`src/rtl/kraken_mmu_pkg.sv`:
```
// kraken_mmu shared definitions
// state encoding, defaults and address checks
package kraken_mmu_pkg;

  localparam logic [31:0] DEF_MEM_LIMIT = 32'h0001_0000;
  localparam int          DEF_LINES     = 4;

  typedef enum logic [1:0] {
    IDLE     = 2'd0,
    WR_DRAIN = 2'd1,
    D_FILL   = 2'd2,
    I_FILL   = 2'd3
  } mmu_state_t;

  function automatic logic addr_bad(
    input logic [31:0] addr,
    input logic [31:0] limit
  );
    return (addr >= limit) || (addr[1:0] != 2'b00);
  endfunction

endpackage

```
`src/rtl/kraken_mmu_line_cache.sv`:
```
// kraken_mmu direct-mapped word cache
// one lookup port, one allocate-or-update write port
module mmu_line_cache #(
  parameter int LINES = 4
) (
  input  logic        clk,
  input  logic        rst_n,
  input  logic [31:0] addr,
  output logic        hit,
  output logic [31:0] rd_data,
  input  logic        we,
  input  logic        alloc,
  input  logic [31:0] waddr,
  input  logic [31:0] wdata
);

  localparam int IW = $clog2(LINES);
  localparam int TW = 30 - IW;

  logic [TW-1:0]    tags [LINES];
  logic [31:0]      data [LINES];
  logic [LINES-1:0] valid;

  logic [IW-1:0] idx;
  logic [IW-1:0] widx;
  logic [TW-1:0] tag;
  logic [TW-1:0] wtag;
  logic          wr_go;
  logic          unused;

  assign idx  = addr[IW+1:2];
  assign tag  = addr[31:IW+2];
  assign widx = waddr[IW+1:2];
  assign wtag = waddr[31:IW+2];

  assign unused = ^{addr[1:0], waddr[1:0]};

  assign hit     = valid[idx] && (tags[idx] == tag);
  assign rd_data = data[idx];

  // non-alloc writes only refresh a line already holding this word
  assign wr_go = we &&
    (alloc || (valid[widx] && (tags[widx] == wtag)));

  // valid bits: cleared on reset, set by any line write
  always_ff @(posedge clk) begin
    if (!rst_n)
      valid <= '0;
    else if (wr_go)
      valid[widx] <= 1'b1;
  end

  // tag and data storage, no reset needed behind valid
  always_ff @(posedge clk) begin
    if (wr_go) begin
      tags[widx] <= wtag;
      data[widx] <= wdata;
    end
  end

endmodule

```
`src/rtl/kraken_mmu.sv`:
```
// kraken_mmu top: split I/D word caches,
// one-deep posted write buffer, shared memory port
module kraken_mmu
  import kraken_mmu_pkg::*;
#(
  parameter logic [31:0] MEM_LIMIT = DEF_MEM_LIMIT,
  parameter int          LINES     = DEF_LINES
) (
  input  logic        clk,
  input  logic        rst_n,
  input  logic [31:0] i_addr,
  input  logic        i_rd,
  output logic [31:0] i_rd_data,
  output logic        i_miss,
  output logic        i_segfault,
  input  logic [31:0] d_addr,
  input  logic [31:0] d_wr_data,
  input  logic        d_rd,
  input  logic        d_wr,
  output logic [31:0] d_rd_data,
  output logic        d_miss,
  output logic        d_segfault,
  output logic        mem_req,
  output logic        mem_we,
  output logic [31:0] mem_addr,
  output logic [31:0] mem_wdata,
  input  logic        mem_ack,
  input  logic [31:0] mem_rdata
);

  mmu_state_t state;

  logic        i_bad;
  logic        d_bad;
  logic        i_ok;
  logic        d_rd_ok;
  logic        d_wr_ok;
  logic        i_hit;
  logic        d_hit;
  logic [31:0] i_line;
  logic [31:0] d_line;

  logic        buf_full;
  logic [31:0] buf_addr;
  logic [31:0] buf_data;
  logic        wr_accept;

  logic        d_fill_ack;
  logic        i_fill_ack;
  logic        drain_ack;

  logic        d_we;
  logic [31:0] d_waddr;
  logic [31:0] d_wdata;
  logic        i_we;
  logic [31:0] i_waddr;
  logic [31:0] i_wdata;

  assign i_bad = addr_bad(i_addr, MEM_LIMIT);
  assign d_bad = addr_bad(d_addr, MEM_LIMIT);

  assign i_ok    = rst_n && i_rd && !i_bad;
  assign d_rd_ok = rst_n && d_rd && !d_wr && !d_bad;
  assign d_wr_ok = rst_n && d_wr && !d_rd && !d_bad;

  assign i_segfault = rst_n && i_rd && i_bad;
  assign d_segfault = rst_n && (d_rd || d_wr) &&
                      ((d_rd && d_wr) || d_bad);

  assign i_miss    = i_ok && !i_hit;
  assign i_rd_data = (i_ok && i_hit) ? i_line : '0;

  // a write that finds the buffer occupied is bounced
  assign d_miss    = (d_rd_ok && !d_hit) ||
                     (d_wr_ok && buf_full);
  assign d_rd_data = (d_rd_ok && d_hit) ? d_line : '0;

  assign wr_accept = d_wr_ok && !buf_full;

  assign d_fill_ack = (state == D_FILL) && mem_ack;
  assign i_fill_ack = (state == I_FILL) && mem_ack;
  assign drain_ack  = (state == WR_DRAIN) && mem_ack;

  assign mem_req = (state != IDLE);
  assign mem_we  = (state == WR_DRAIN);

  // fill data wins over a same-cycle posted write
  assign d_we    = d_fill_ack || wr_accept;
  assign d_waddr = d_fill_ack ? mem_addr : d_addr;
  assign d_wdata = d_fill_ack ? mem_rdata : d_wr_data;

  // I side only refreshes on writes, allocates on fills
  assign i_we    = i_fill_ack || wr_accept;
  assign i_waddr = i_fill_ack ? mem_addr : d_addr;
  assign i_wdata = i_fill_ack ? mem_rdata : d_wr_data;

  mmu_line_cache #(.LINES(LINES)) u_icache (
    .clk     (clk),
    .rst_n   (rst_n),
    .addr    (i_addr),
    .hit     (i_hit),
    .rd_data (i_line),
    .we      (i_we),
    .alloc   (i_fill_ack),
    .waddr   (i_waddr),
    .wdata   (i_wdata)
  );

  mmu_line_cache #(.LINES(LINES)) u_dcache (
    .clk     (clk),
    .rst_n   (rst_n),
    .addr    (d_addr),
    .hit     (d_hit),
    .rd_data (d_line),
    .we      (d_we),
    .alloc   (1'b1),
    .waddr   (d_waddr),
    .wdata   (d_wdata)
  );

  // posted write buffer: capture on accept, free on drain ack
  always_ff @(posedge clk) begin
    if (!rst_n) begin
      buf_full <= 1'b0;
      buf_addr <= '0;
      buf_data <= '0;
    end else if (drain_ack) begin
      buf_full <= 1'b0;
    end else if (wr_accept) begin
      buf_full <= 1'b1;
      buf_addr <= d_addr;
      buf_data <= d_wr_data;
    end
  end

  // memory sequencer: drain before D fill before I fill
  always_ff @(posedge clk) begin
    if (!rst_n) begin
      state     <= IDLE;
      mem_addr  <= '0;
      mem_wdata <= '0;
    end else begin
      unique case (state)
        IDLE: begin
          if (buf_full) begin
            state     <= WR_DRAIN;
            mem_addr  <= buf_addr;
            mem_wdata <= buf_data;
          end else if (d_rd_ok && !d_hit) begin
            state     <= D_FILL;
            mem_addr  <= d_addr;
            mem_wdata <= '0;
          end else if (i_ok && !i_hit) begin
            state     <= I_FILL;
            mem_addr  <= i_addr;
            mem_wdata <= '0;
          end
        end
        WR_DRAIN, D_FILL, I_FILL: begin
          if (mem_ack)
            state <= IDLE;
        end
        default: state <= IDLE;
      endcase
    end
  end

endmodule
```
`config.mk`:
```
export PLATFORM = asap7
export DESIGN_NAME = kraken_mmu
export DESIGN_NICKNAME = d
export VERILOG_FILES = /design/src/rtl/kraken_mmu_pkg.sv /design/src/rtl/kraken_mmu_line_cache.sv /design/src/rtl/kraken_mmu.sv
export SDC_FILE = /design/constraint.sdc
export NUM_CORES = 1
export LEC_CHECK = 0
export ABC_AREA = 1
export BUFFER_PORTS_ARGS = -buffer_cell BUFx4_ASAP7_75t_R
export CAP_MARGIN = 20
export CORE_ASPECT_RATIO = 1.25
export CORE_MARGIN = 1.2
export CORE_UTILIZATION = 40
export CORNER = TC
export CTS_CLUSTER_DIAMETER = 25
export DETAILED_ROUTE_END_ITERATION = 6
export GPL_TIMING_DRIVEN = 0
export PLACE_DENSITY = 0.55
export SLEW_MARGIN = 20
export SYNTH_ARGS = -nofsm -noshare
export SYNTH_HDL_FRONTEND = slang
export SYNTH_HIERARCHICAL = 1
export SYNTH_MINIMUM_KEEP_SIZE = 0
export SYNTH_SLANG_ARGS = --single-unit
```
`constraint.sdc`:
```
# times in ps, capacitances in fF
create_clock -name clk -period 590 [get_ports clk]
set_input_delay 59 -clock clk [delete_from_list [all_inputs] [get_ports clk]]
set_output_delay 59 -clock clk [all_outputs]
set_load 1 [all_outputs]
```
Word-level counts from Yosys, hierarchy flattened
Memories as Yosys holds them, arrays and structs flattened. Cells that the tools add are included.

Register bits: 139. Memory bits (writable): 480. Input bits: 134. Output and inout port bits: 134. Word-level logic and storage cells: 115. Memories: 4.

Memory list: u_dcache.data (words 4, width 32, read ports 1, clocked after Yosys merged registers in 0, wr ports 1, line kraken_mmu_line_cache.sv:21) `logic [31:0] data [LINES];`; u_icache.data (words 4, width 32, read ports 1, clocked after Yosys merged registers in 0, wr ports 1, line kraken_mmu_line_cache.sv:21); u_dcache.tags (words 4, width 28, read ports 1, clocked after Yosys merged registers in 0, wr ports 1, line kraken_mmu_line_cache.sv:20) `logic [TW-1:0] tags [LINES];`; u_icache.tags (words 4, width 28, read ports 2, clocked after Yosys merged registers in 0, wr ports 1, line kraken_mmu_line_cache.sv:20).

Order comparisons: 8. Eq/ne operators: 8. Mux-type cells: 31. Bitwise gates (word level): 4. Reduce and logical (&&, ||, !) cells: 52.

Operators with widths (number): $mux W32 (12); $eq A28 B28 Y1 (3); $ge A32 B17 Y1 const B (2); $logic_and A1 B1 Y1 (27); $lt A2 B3 Y1 const B (4); $mux W1 (9); $logic_or A1 B1 Y1 (8); $mux W2 (4); $or A4 B4 Y4 (2); $logic_not A1 Y1 (7); $bmux W1 S2 (3); $reduce_and A2 Y1 (3); $reduce_bool A2 Y1 (3); $demux W1 S2 (2); $eq A2 B2 Y1 const B (2); $ge A2 B1 Y1 const B (2); $ne A4 B4 Y1 const B (1); $pmux W2 S2 (1); $reduce_bool A3 Y1 (1); $reduce_or A3 Y1 (1); $eq A2 B1 Y1 const B (1); $logic_not A2 Y1 (1); $ne A2 B2 Y1 const B (1); $not A1 Y1 (2); $reduce_or A2 Y1 (1).

Longest topological paths before layout
Gate-level depths: netlist of run 1.

Depth after elaboration: 10. Gate-level depth with buffers: 24. Gate-level depth less buffers: 19.

Modules after synthesis
Netlist of run 1, hierarchy kept.

Modules (own cells, without submodules): mmu_line_cache (u_dcache) (times used 1, cells each 2258, area an instance 270.022 sq um, seq. area each 71.150 sq um); mmu_line_cache (u_icache) (times used 1, cells each 2270, area an instance 266.697 sq um, seq. area each 71.150 sq um); kraken_mmu (times used 1, cells each 1159, area an instance 125.913 sq um, seq. area each 38.200 sq um).

Worst setup path before layout of run 1
Ideal clock, no wire load.

Path kind: register to register. Start: register state[0]. End: memory u_icache.data[3][0]. Setup time: 20.6 ps. Arrival: 525.1 ps. Data required time: 569.4 ps. Setup slack: 44.2 ps. Stages on the path, launching flop included: 24. Buffers on the path: 6. Clock period less this slack: 545.8 ps. Path through: DFFHQNx1 > INVx1 > AND3x1 > BUFx2 > NOR2x1 > AO21x1 > BUFx6f > INVx3 > BUFx6f > BUFx6f > NOR2x1 > OAI21x1 > NAND3x1 > NAND2x1 > NOR2x1 > NAND2x1 > NOR2x1 > NAND2x1 > NOR2x1 > OAI21x1 > BUFx6f > BUFx2 > OAI21x1 > NAND2x1.

Longest elaborated chain between the ends: 10. Elaborated cells on any way between the ends: 14. Classes of those cells: eq/ne: 2; mux: 6; reduce/logical: 5; memory: 1.

Ends and longest elaborated chain: start, declared (line kraken_mmu.sv:31) `mmu_state_t state;`; start signal, assigned (line kraken_mmu.sv:139) `state <= IDLE;`; start signal, assigned (line kraken_mmu.sv:146) `state <= WR_DRAIN;`; start signal, assigned (line kraken_mmu.sv:150) `state <= D_FILL;`; $eq A2 B2 Y1 * (line kraken_mmu.sv:81) `assign i_fill_ack = (state == I_FILL) && mem_ack;`; $logic_and A1 B1 Y1 * (line kraken_mmu.sv:81); $mux W32 * (line kraken_mmu.sv:94) `assign i_waddr = i_fill_ack ? mem_addr : d_addr;`; net i_waddr[2] (line kraken_mmu.sv:56) `logic [31:0] i_waddr;`; $mem_v2 Z4 W28 or $bmux W1 S2 (tied branches); $eq A28 B28 Y1 or $mux W1 (tied branches) (line kraken_mmu_line_cache.sv:43) `(alloc || (valid[widx] && (tags[widx] == wtag)));`; $logic_and A1 B1 Y1 (line kraken_mmu_line_cache.sv:43); $logic_or A1 B1 Y1 (line kraken_mmu_line_cache.sv:43); $logic_and A1 B1 Y1 (line kraken_mmu_line_cache.sv:42) `assign wr_go = we &&`; $mux W1 (line kraken_mmu_line_cache.sv:55) `if (wr_go) begin`; $mux W1 (implied by the code) (line kraken_mmu_line_cache.sv:57) `data[widx] <= wdata;`; end, declared (line kraken_mmu_line_cache.sv:21).

Mark *: on every way through the listed nets, which the timed path passes. The rest lies on a longest branch. The select of a mux whose other input is x is not followed.

Worst setup path after layout of run 1
Start: register state[1]. End: memory u_icache/tags[0][18] (netlist name).

Longest elaborated chain between the ends: 10. Elaborated cells on any way between the ends: 13. Classes of those cells: eq/ne: 2; mux: 5; reduce/logical: 5; memory: 1.

Ends and longest elaborated chain: $eq A2 B2 Y1 * (line kraken_mmu.sv:81); $logic_and A1 B1 Y1 * (line kraken_mmu.sv:81); $mux W32 * (line kraken_mmu.sv:94); net i_waddr[3] (line kraken_mmu.sv:56); $mem_v2 Z4 W28 or $bmux W1 S2 (tied branches); $eq A28 B28 Y1 or $mux W1 (tied branches) (line kraken_mmu_line_cache.sv:43); $logic_and A1 B1 Y1 (line kraken_mmu_line_cache.sv:43); $logic_or A1 B1 Y1 (line kraken_mmu_line_cache.sv:43); $logic_and A1 B1 Y1 (line kraken_mmu_line_cache.sv:42); $mux W1 (line kraken_mmu_line_cache.sv:55); $mux W1 (implied by the code) (line kraken_mmu_line_cache.sv:56) `tags[widx] <= wtag;`; end, declared (line kraken_mmu_line_cache.sv:20).

Marks and branches as above.

==> results of run 1 <==
[how the worst max path moves through the flow]
stage / startpoint / end / slack, ps
6_report: state[1] / u_icache/tags[0][18] / 1
3_5_place_dp: mem_ack / u_icache/tags[0][8] / -103
2_1_floorplan: state[0] / u_icache/data[3][0] / 50
3_3_place_gp: mem_ack / u_icache/tags[0][7] / -101
5_1_grt: state[0] / u_icache/tags[1][5] / -11
4_1_cts: i_addr[3] / i_rd_data[8] / 1
[layout make-up]
type / instances / area, um^2
Buffer: 535 / 54.75
Clock buffer: 57 / 18.94
Clock inverter: 8 / 1.254
Fill cell: 8887 / 893.6
Inverter: 833 / 36.77
Multi-Input combinational cell: 3683 / 399.6
Sequential cell: 619 / 180.5
Tap cell: 418 / 12.19
Tie cell: 1 / 0.04374
Timing Repair Buffer: 372 / 38.53
[sequential cells by signal (all words and copies together), names as in the netlist]
register,cells
buf_addr,32
buf_full,1
mem_addr,32
u_dcache/data,128
u_dcache/valid,4
u_icache/valid,4
u_icache/data,128
u_dcache/tags,112
buf_data,32
state,2
u_icache/tags,112
mem_wdata,32
[report_power, final]
part	internal [mW]	total, mW	switching, mW
clock network	0.719	1.21	0.495
logic	0.146	0.434	0.287
registers	1.24	1.24	0.00000320
[metal layers]
| metal | wire (um) | GRT usage (%) | part of all wire [%] | up-vias |
|---|---|---|---|---|
| M7 | 0 | 0 | 0 | - |
| M5 | 508 | 2.012 | 2.3 | 4 |
| M4 | 1997 | 3.587 | 9.0 | 334 |
| M6 | 5 | 0 | 0.023 | 0 |
| M1 | - | - | - | 18760 |
| M2 | 8718 | 31.65 | 39 | 28520 |
| M3 | 10920 | 29.11 | 49 | 2875 |
[per-stage QoR]
step,utilization (%),cells
floorplan,-,5677
global route,45.39,6526
CTS,44.61,6481
detailed placement,42.86,6362
global placement,42.86,6362
finish,45.39,6526
[layout by cell type, fill, tap and decap left out, types with 5 or more instances in the layout]
| cell type | count |
|---|---|
| AND2x2 | 63 |
| AND3x1 | 55 |
| AO21x1 | 485 |
| AO22x1 | 19 |
| AO32x1 | 29 |
| AOI211x1 | 9 |
| AOI21x1 | 184 |
| AOI22x1 | 11 |
| BUFx12f | 56 |
| BUFx16f | 5 |
| BUFx2 | 401 |
| BUFx24 | 35 |
| BUFx3 | 62 |
| BUFx4 | 278 |
| BUFx4f | 32 |
| BUFx5 | 8 |
| BUFx6f | 83 |
| DFFHQNx1 | 619 |
| INVx1 | 821 |
| INVx2 | 9 |
| NAND2x1 | 908 |
| NAND2x2 | 13 |
| NAND3x1 | 512 |
| NAND3x2 | 15 |
| NOR2x1 | 477 |
| NOR2x2 | 14 |
| OA21x2 | 70 |
| OA22x2 | 13 |
| OAI21x1 | 680 |
| OAI22x1 | 18 |
| OR2x2 | 11 |
| OR3x1 | 35 |
| XNOR2x2 | 22 |
| XOR2x2 | 26 |
[critical path, delay by kind of cell (launching register included)]
kind	cells	cell delay, ps
AND/OR/NAND/NOR	6	123
AO/OA/AOI/OAI	6	103
buffers and inverters	11	237
flip-flops	1	58
[repair_timing]
item                       4_1_cts  5_1_grt
hold endpoints to repair        44        0
setup endpoints to repair      306      322
setup buffers                    7       44
hold buffers                    44        0
gates resized for setup        108      146
pin swaps                        4       57
cloned                           4        6
==> results_dict.tcl, run 1 <==
set metrics [dict create \
    yosysWarningCount 34 \
    finalInstanceArea_um2 742.6 \
    place_ws_ps -102.9 \
    worstMarginPinSlew_ps 132.7 \
    ff2ff_path_depth 23 \
    port_buffers 267 \
    crit_top_cell "BUFx12f" \
    num_vias 50490 \
    slew_headroom_pct 58.53 \
    clock_skew_ps 9.900 \
    layout_setup_ws_ps 1.230 \
    worstSetupPathType "reg2reg" \
    wire_per_inst_um 3.394 \
    drcViolationCount 0 \
    drt_pass1_iterations 4 \
    cts_buffer_depth 3 \
    cp.required_ps 660 \
    hold_viol_final 0 \
    syn_nets 5811 \
    numCtsBuffers 38 \
    worst_hold_path.endpoint "buf_addr[12]" \
    max_stage_delay_ps 58 \
    gp_congestion 0.6204 \
    vias_per_cell 7.737 \
    outcome "finished, final reports clean" \
    p_per_area_mw_per_mm2 3895 \
    drive_above_1_share_pct 20.20 \
    leakagePower_nw 700.9 \
    drt_iter0_drc 672 \
    finalCritPeriodShare_pct 99.79 \
    worstReg2RegEnd "u_icache/tags[0][18]" \
    crit_chain "INVx2 -> AND3x4 -> BUFx12f -> BUFx12f -> AO21x1 -> BUFx6f -> INVx8 -> BUFx3 -> BUFx12f -> AOI21x1 -> OAI21x1 -> BUFx3 -> AOI22x1 -> NAND2x1 -> NOR2x1 -> NAND2x1 -> NOR2x1 -> OAI21x1 -> BUFx6f -> BUFx12f -> BUFx12f -> OAI21x1 -> NAND2x1" \
    placed_cell_area_um2 701.3 \
    clock-sinks 619 \
    min_path_type "in2reg" \
    coreArea_mm2 0.001636 \
    drv_slew 0 \
    hp-start "d_addr[12]" \
    fin_hold_ws_ps 13.31 \
    h-tree-depth 2 \
    clockRootBuffer "BUFx16f" \
    avgSynthCellArea_um2 0.1166 \
    hold_depth 3 \
    grt-ovfl-total 0 \
    post-route-min-period_ps 588.8 \
    final_antenna_net_count 0 \
    area_delta_synth_final_pct 12.20 \
    setup_tns_ps 0 \
    grtUsageTotal_pct 13.75 \
    io_pins 268 \
    fin_nets 6217 \
    fmax_ghz 1.698 \
    antenna_cells 0 \
    placementRows 167 \
    start_util_pct 40.45 \
    cap_violations 0 \
    netlist_area_um2 661.8 \
    die_y_um 47.88 \
    rsz0062_at_grt "yes" \
    power_mw 2.893 \
    clkSlewWorstSetupHoldPaths_ps 16 \
    crit_fanout 13 \
    routed_wl_um 22150 \
    start_kind "flip-flop" \
    die_area_mm2 0.001857 \
    die_x_um 38.78 \
    setup_viol 0 \
    tritoncts "done" \
    ir_worst_vdd_v 0.002699 \
    synth_cells 5677 \
    grt_pass1_vias 43890 \
    reg2reg_from "state[1]" \
    arrival_ps 659 \
    grt_pass1_wl_um 30140 \
    clock_latency_ps 91 \
    cp-end-kind "flip-flop" \
    dp_hpwl_um 17140 \
    grt_max_degree 22 \
    r2r_slack_ps 1 \
    crit_slowest_cell "DFFHQNx1" \
]
Power figures use the tool's default switching activity.
==> inputs of run 2 (changes only) <==
--- a/config.mk
+++ b/config.mk
@@ -6,7 +6,7 @@
 export NUM_CORES = 1
 export LEC_CHECK = 0
 export ABC_AREA = 1
-export BUFFER_PORTS_ARGS = -buffer_cell BUFx4_ASAP7_75t_R
+export BUFFER_PORTS_ARGS = -buffer_cell BUFx3_ASAP7_75t_R
 export CAP_MARGIN = 20
 export CORE_ASPECT_RATIO = 1.25
 export CORE_MARGIN = 1.2
@@ -16,7 +16,8 @@
 export DETAILED_ROUTE_END_ITERATION = 6
 export GPL_TIMING_DRIVEN = 0
 export PLACE_DENSITY = 0.55
-export SLEW_MARGIN = 20
+export REMOVE_ABC_BUFFERS = 1
+export SLEW_MARGIN = 0
 export SYNTH_ARGS = -nofsm -noshare
 export SYNTH_HDL_FRONTEND = slang
 export SYNTH_HIERARCHICAL = 1
==> run 2 against run 1 <==
  * The flow now finishes with violations (negative setup slack)
  * Total power down 0.63%
  * Final cell count decreased by 2.0%
  * Sequential power about the same
==> results_dict.tcl, run 2 (synthesis gave the netlist of run 1 again) <==
set metrics [dict create \
    numCtsBuffers 37 \
    reg_top3 "u_dcache/data x128, u_icache/data x128" \
    wire_per_inst_um 3.064 \
    drive_above_1_share_pct 18.95 \
    power_mw 2.874 \
    failed_checks "negative setup slack" \
    vias_per_cell 7.616 \
    start_kind "flip-flop" \
    drv_slew 0 \
    grt_pass1_wl_um 27470 \
    crit_family "buffers and inverters" \
    dp_hpwl_um 13410 \
    h-tree-depth 2 \
    setup_viol 71 \
    routed_wl_um 19590 \
    drt_pass1_iterations 4 \
    setup_tns_ps -811.6 \
    finalCritPeriodShare_pct 104.5 \
    clock_latency_ps 89 \
    multi_input_area_um2 400.7 \
    post-route-min-period_ps 616.3 \
    layout_commonest_cell "NAND2x1" \
    fin_nets 6082 \
    antenna_cells 0 \
    p_per_area_mw_per_mm2 3759 \
    cts_buffer_depth 3 \
    clkSlewWorstSetupHoldPaths_ps 19 \
    clock-sinks 619 \
    gp_congestion 0.5610 \
    outcome "finished, violations left" \
    rsz0062_at_grt "yes" \
    tritoncts "done" \
    drt_iter0_drc 702 \
    cp.required_ps 659 \
    grtUsageTotal_pct 12.08 \
    fill_cells 8372 \
    cap_violations 0 \
    crit_fanout 12 \
    leakagePower_nw 778.5 \
    io_pins 268 \
    final_cell_mix "NAND2x1, INVx1, OAI21x1" \
    clock_skew_ps 10.00 \
    layout_setup_ws_ps -26.29 \
    clockRootBuffer "BUFx16f" \
    arrival_ps 685 \
    max_stage_delay_ps 56 \
    placementRows 167 \
    die_y_um 47.88 \
    start_util_pct 40.45 \
    crit_top_cell "BUFx12f" \
    die_area_mm2 0.001857 \
    cp-end-kind "flip-flop" \
    cp.buffers_inverters 12 \
    fmax_ghz 1.623 \
    crit_slowest_cell "DFFHQNx1" \
    placed_cell_area_um2 704.2 \
    port_buffers 267 \
    worstSetupPathType "reg2reg" \
    final_antenna_net_count 0 \
    min_path_type "in2reg" \
    finalInstanceArea_um2 764.7 \
    die_x_um 38.78 \
    num_vias 48690 \
    worstMarginPinSlew_ps 175.1 \
    area_delta_synth_final_pct 15.54 \
    slew_headroom_pct 45.30 \
    ir_worst_vdd_v 0.002360 \
    grt_pass1_vias 43370 \
    seqCellArea_um2 180.5 \
    hold_viol_final 0 \
    drcViolationCount 0 \
    grt-ovfl-total 0 \
    grt_max_degree 63 \
    coreArea_mm2 0.001636 \
]
## run 2: timing repair
action                                  4_1_cts  5_1_grt
cloned                                       32       13
pin swaps                                   142       92
setup buffers                                97       79
hold endpoints to repair                     46        0
endpoints found under the setup margin      470      474
gates resized for setup                     252       80
hold buffers                                 69        0
## run 2: per-layer routing
| metal | wire [um] | global-route usage, % | vias to the layer above |
|---|---|---|---|
| M1 | - | - | 18500 |
| M2 | 8049 | 28.79 | 27600 |
| M3 | 9706 | 25.37 | 2350 |
| M4 | 1358 | 2.202 | 242 |
| M5 | 473 | 1.926 | 0 |
| M6 | 0 | 0 | 0 |
| M7 | 0 | 0 | - |
## run 2: final timing paths
| path | startpoint | end | slack, ps | cells past startpoint |
|---|---|---|---|---|
| max | state[1] | u_icache/data[3][2] | -26 | 27 |
| min | d_addr[6] | buf_addr[6] | 12 | 4 |
| min reg2reg | u_dcache/valid[0] | u_dcache/valid[0] | 57 | 1 |
| max reg2reg | state[1] | u_icache/data[3][2] | -26 | 27 |
## run 2: worst min-delay path: cells and delay by family
kind,cells,cell delay [ps]
buffers and inverters,2,34
AO/OA/AOI/OAI,1,10
AND/OR/NAND/NOR,1,11
## run 2: area by class of cell
cell class	count	share of cell area (%)
Multi-Input combinational cell	3684	52.40
Sequential cell	619	23.61
Timing Repair Buffer	765	14.56
Inverter	833	5.173
Clock buffer	62	2.456
Tap cell	418	1.594
Timing Repair inverter	7	0.1544
Clock inverter	4	0.05720
Tie cell	1	0.005720
## run 2: where the power goes
part,internal [mW],switching [mW],total (mW)
logic,0.172,0.277,0.450
registers,1.24,0.00000314,1.24
clock network,0.699,0.481,1.18
## run 2: per-stage QoR
| stage | setup slack (ps) | instances | hold WS, ps | utilization [%] |
|---|---|---|---|---|
| after floorplan | -2222 | 5136 | 54.74 | - |
| after global placement | -2937 | 5821 | 56.92 | 39.65 |
| after detailed placement | -378.8 | 6059 | 56.52 | 43.04 |
| after CTS | -17.34 | 6317 | 0.08920 | 46.12 |
| after global routing | -37.51 | 6393 | 5.252 | 46.74 |
| final | -26.29 | 6393 | 12.06 | 46.74 |
==> inputs of run 3 (changes only) <==
--- a/config.mk
+++ b/config.mk
@@ -23,3 +23,4 @@
 export SYNTH_HIERARCHICAL = 1
 export SYNTH_MINIMUM_KEEP_SIZE = 0
 export SYNTH_SLANG_ARGS = --single-unit
+export TNS_END_PERCENT = 20
==> run 3 against run 2 <==
  * The flow still finishes with violations (negative setup slack)
  * Total power is 0.14% lower
  * Critical path depth rose by 1
  * First-iteration DRC count is 16% lower
  * Clock power is essentially flat
  * Die area stayed put
  * Hold slack better by 0.84 ps
  * Clock-buffer cell count unchanged
==> results_dict.tcl, run 3 (synthesis gave the netlist of run 1 again) <==
set metrics [dict create \
    finalInstanceArea_um2 764.8 \
    drv_slew 0 \
    tritoncts "done" \
    cts_buffer_depth 3 \
    failed_checks "negative setup slack" \
    h-tree-depth 2 \
    crit_fanout 48 \
    cp.required_ps 659 \
    dr_wl_m3_um 9572 \
    clock_skew_ps 10.42 \
    drt_pass1_iterations 7 \
    setup_viol 231 \
    port_buffers 267 \
    drcViolationCount 0 \
    vias_per_cell 7.614 \
    start_kind "primary input" \
    grtUsagem4_pct 2.412 \
    rsz0062_at_grt "yes" \
    die_area_mm2 0.001857 \
    gp_congestion 0.5610 \
    io_pins 268 \
    placed_cell_area_um2 704.2 \
    fin_hold_ws_ps 12.90 \
    crit_top_cell "BUFx12f" \
    antenna_cells 0 \
    grt_max_degree 63 \
    final_cell_mix "NAND2x1, INVx1, OAI21x1" \
    grt_pass1_vias 43290 \
    clock-sinks 619 \
    grtUsageTotal_pct 12.01 \
    wire_per_inst_um 3.032 \
    grt.m3_usage_pct 25.14 \
    coreArea_mm2 0.001636 \
    dp_hpwl_um 13410 \
    grt_pass1_wl_um 27330 \
    finalCritPeriodShare_pct 103.9 \
    cap_violations 0 \
    m2_length_um 7998 \
    cp-end-kind "flip-flop" \
    clkSlewWorstSetupHoldPaths_ps 18 \
    layout_setup_ws_ps -22.74 \
    post-route-min-period_ps 612.7 \
    start_util_pct 40.45 \
    placementRows 167 \
    fin_nets 6076 \
    grtUsagem2_pct 28.52 \
    p_per_area_mw_per_mm2 3753 \
    multi_input_area_um2 400.8 \
    fmax_ghz 1.632 \
    grt-ovfl-total 0 \
    slew_headroom_pct 37.43 \
    layout_commonest_cell "NAND2x1" \
    fill_cells 8406 \
    die_x_um 38.78 \
    routed_wl_um 19370 \
    clock_latency_ps 89 \
    setup_tns_ps -2290 \
    outcome "finished, violations left" \
    clockRootBuffer "BUFx16f" \
    hold_viol_final 0 \
    area_delta_synth_final_pct 15.55 \
    min_path_type "in2reg" \
    die_y_um 47.88 \
    arrival_ps 681 \
    drt_iter0_drc 593 \
    worstSetupPathType "in2reg" \
    crit_slowest_cell "BUFx24" \
    drive_above_1_share_pct 18.71 \
    worstMarginPinSlew_ps 200.2 \
    grt.busiest_layer "M2" \
    dr_wl_m4_um 1348 \
    numCtsBuffers 37 \
    final_antenna_net_count 0 \
    seqCellArea_um2 180.5 \
    num_vias 48630 \
    leakagePower_nw 780.5 \
    reg_top3 "u_dcache/data x128, u_icache/data x128" \
    ir_worst_vdd_v 0.002356 \
    max_stage_delay_ps 39 \
]
==> run 3: cell count changes in the layout (fill, tap and decap cells not counted), moves of 5 or more <==
cell     before  now
BUFx10       79   71
NAND2x2      10    5
BUFx12f      69   83
AND2x4        7   17
NAND2x1     911  916
AND2x2       56   46
==> run 3: final timing paths <==
check | to | slack (ps) | start | cells after the start
worst min register to register | u_dcache/valid[0] | 57 | u_dcache/valid[0] | 1
worst min-delay path | buf_addr[6] | 13 | d_addr[6] | 4
worst max-delay path | u_icache/data[0][30] | -23 | d_addr[2] | 28
worst max register to register | u_icache/data[0][30] | -21 | state[1] | 27
==> run 3: per-stage QoR <==
step | setup slack (ps) | utilization [%] | cells | total power [mW]
2_1_floorplan | -2222 | - | 5136 | 1.524
3_3_place_gp | -2937 | 39.65 | 5821 | 1.639
3_5_place_dp | -378.8 | 43.04 | 6059 | 1.690
4_1_cts | -14.04 | 46.01 | 6303 | 2.869
5_1_grt | -33.96 | 46.74 | 6387 | 2.923
6_report | -22.74 | 46.74 | 6387 | 2.870
==> run 3: layer usage <==
layer / up-vias / share of wire (%)
M1: 18490 / -
M5: 0 / 2.3
M3: 2291 / 49
M6: 0 / 0
M7: - / 0
M4: 246 / 7.0
M2: 27600 / 41
==> run 3: what timing repair did <==
item,4_1_cts,5_1_grt
endpoints found under the setup margin,470,487
cloned,28,9
pin swaps,149,115
setup buffers,87,81
hold endpoints to repair,46,0
resized for setup,245,79
hold buffers,69,0
==> run 3: cell type report <==
| type | count | area share (%) |
|---|---|---|
| multi-input combinational | 3685 | 52.41 |
| tap | 418 | 1.594 |
| clock inverter | 4 | 0.05719 |
| clock buffer | 62 | 2.455 |
| sequential | 619 | 23.61 |
| tie | 1 | 0.005719 |
| timing repair buffer | 761 | 14.54 |
| inverter | 833 | 5.220 |
| timing repair inverter | 4 | 0.1163 |
==> run 3: where the power goes <==
| part | internal [mW] | total, mW | switching (mW) | leakage, nW |
|---|---|---|---|---|
| clock network | 0.699 | 1.18 | 0.482 | 30.1 |
| registers | 1.24 | 1.24 | 0.00000314 | 135 |
| logic | 0.170 | 0.445 | 0.275 | 615 |
==> run 3: critical path: cells and delay by family <==
family          cells  cell delay [ps]
buf+inv            14              319
compound gates      4               76
simple gates        9              136
xor+xnor            1               22
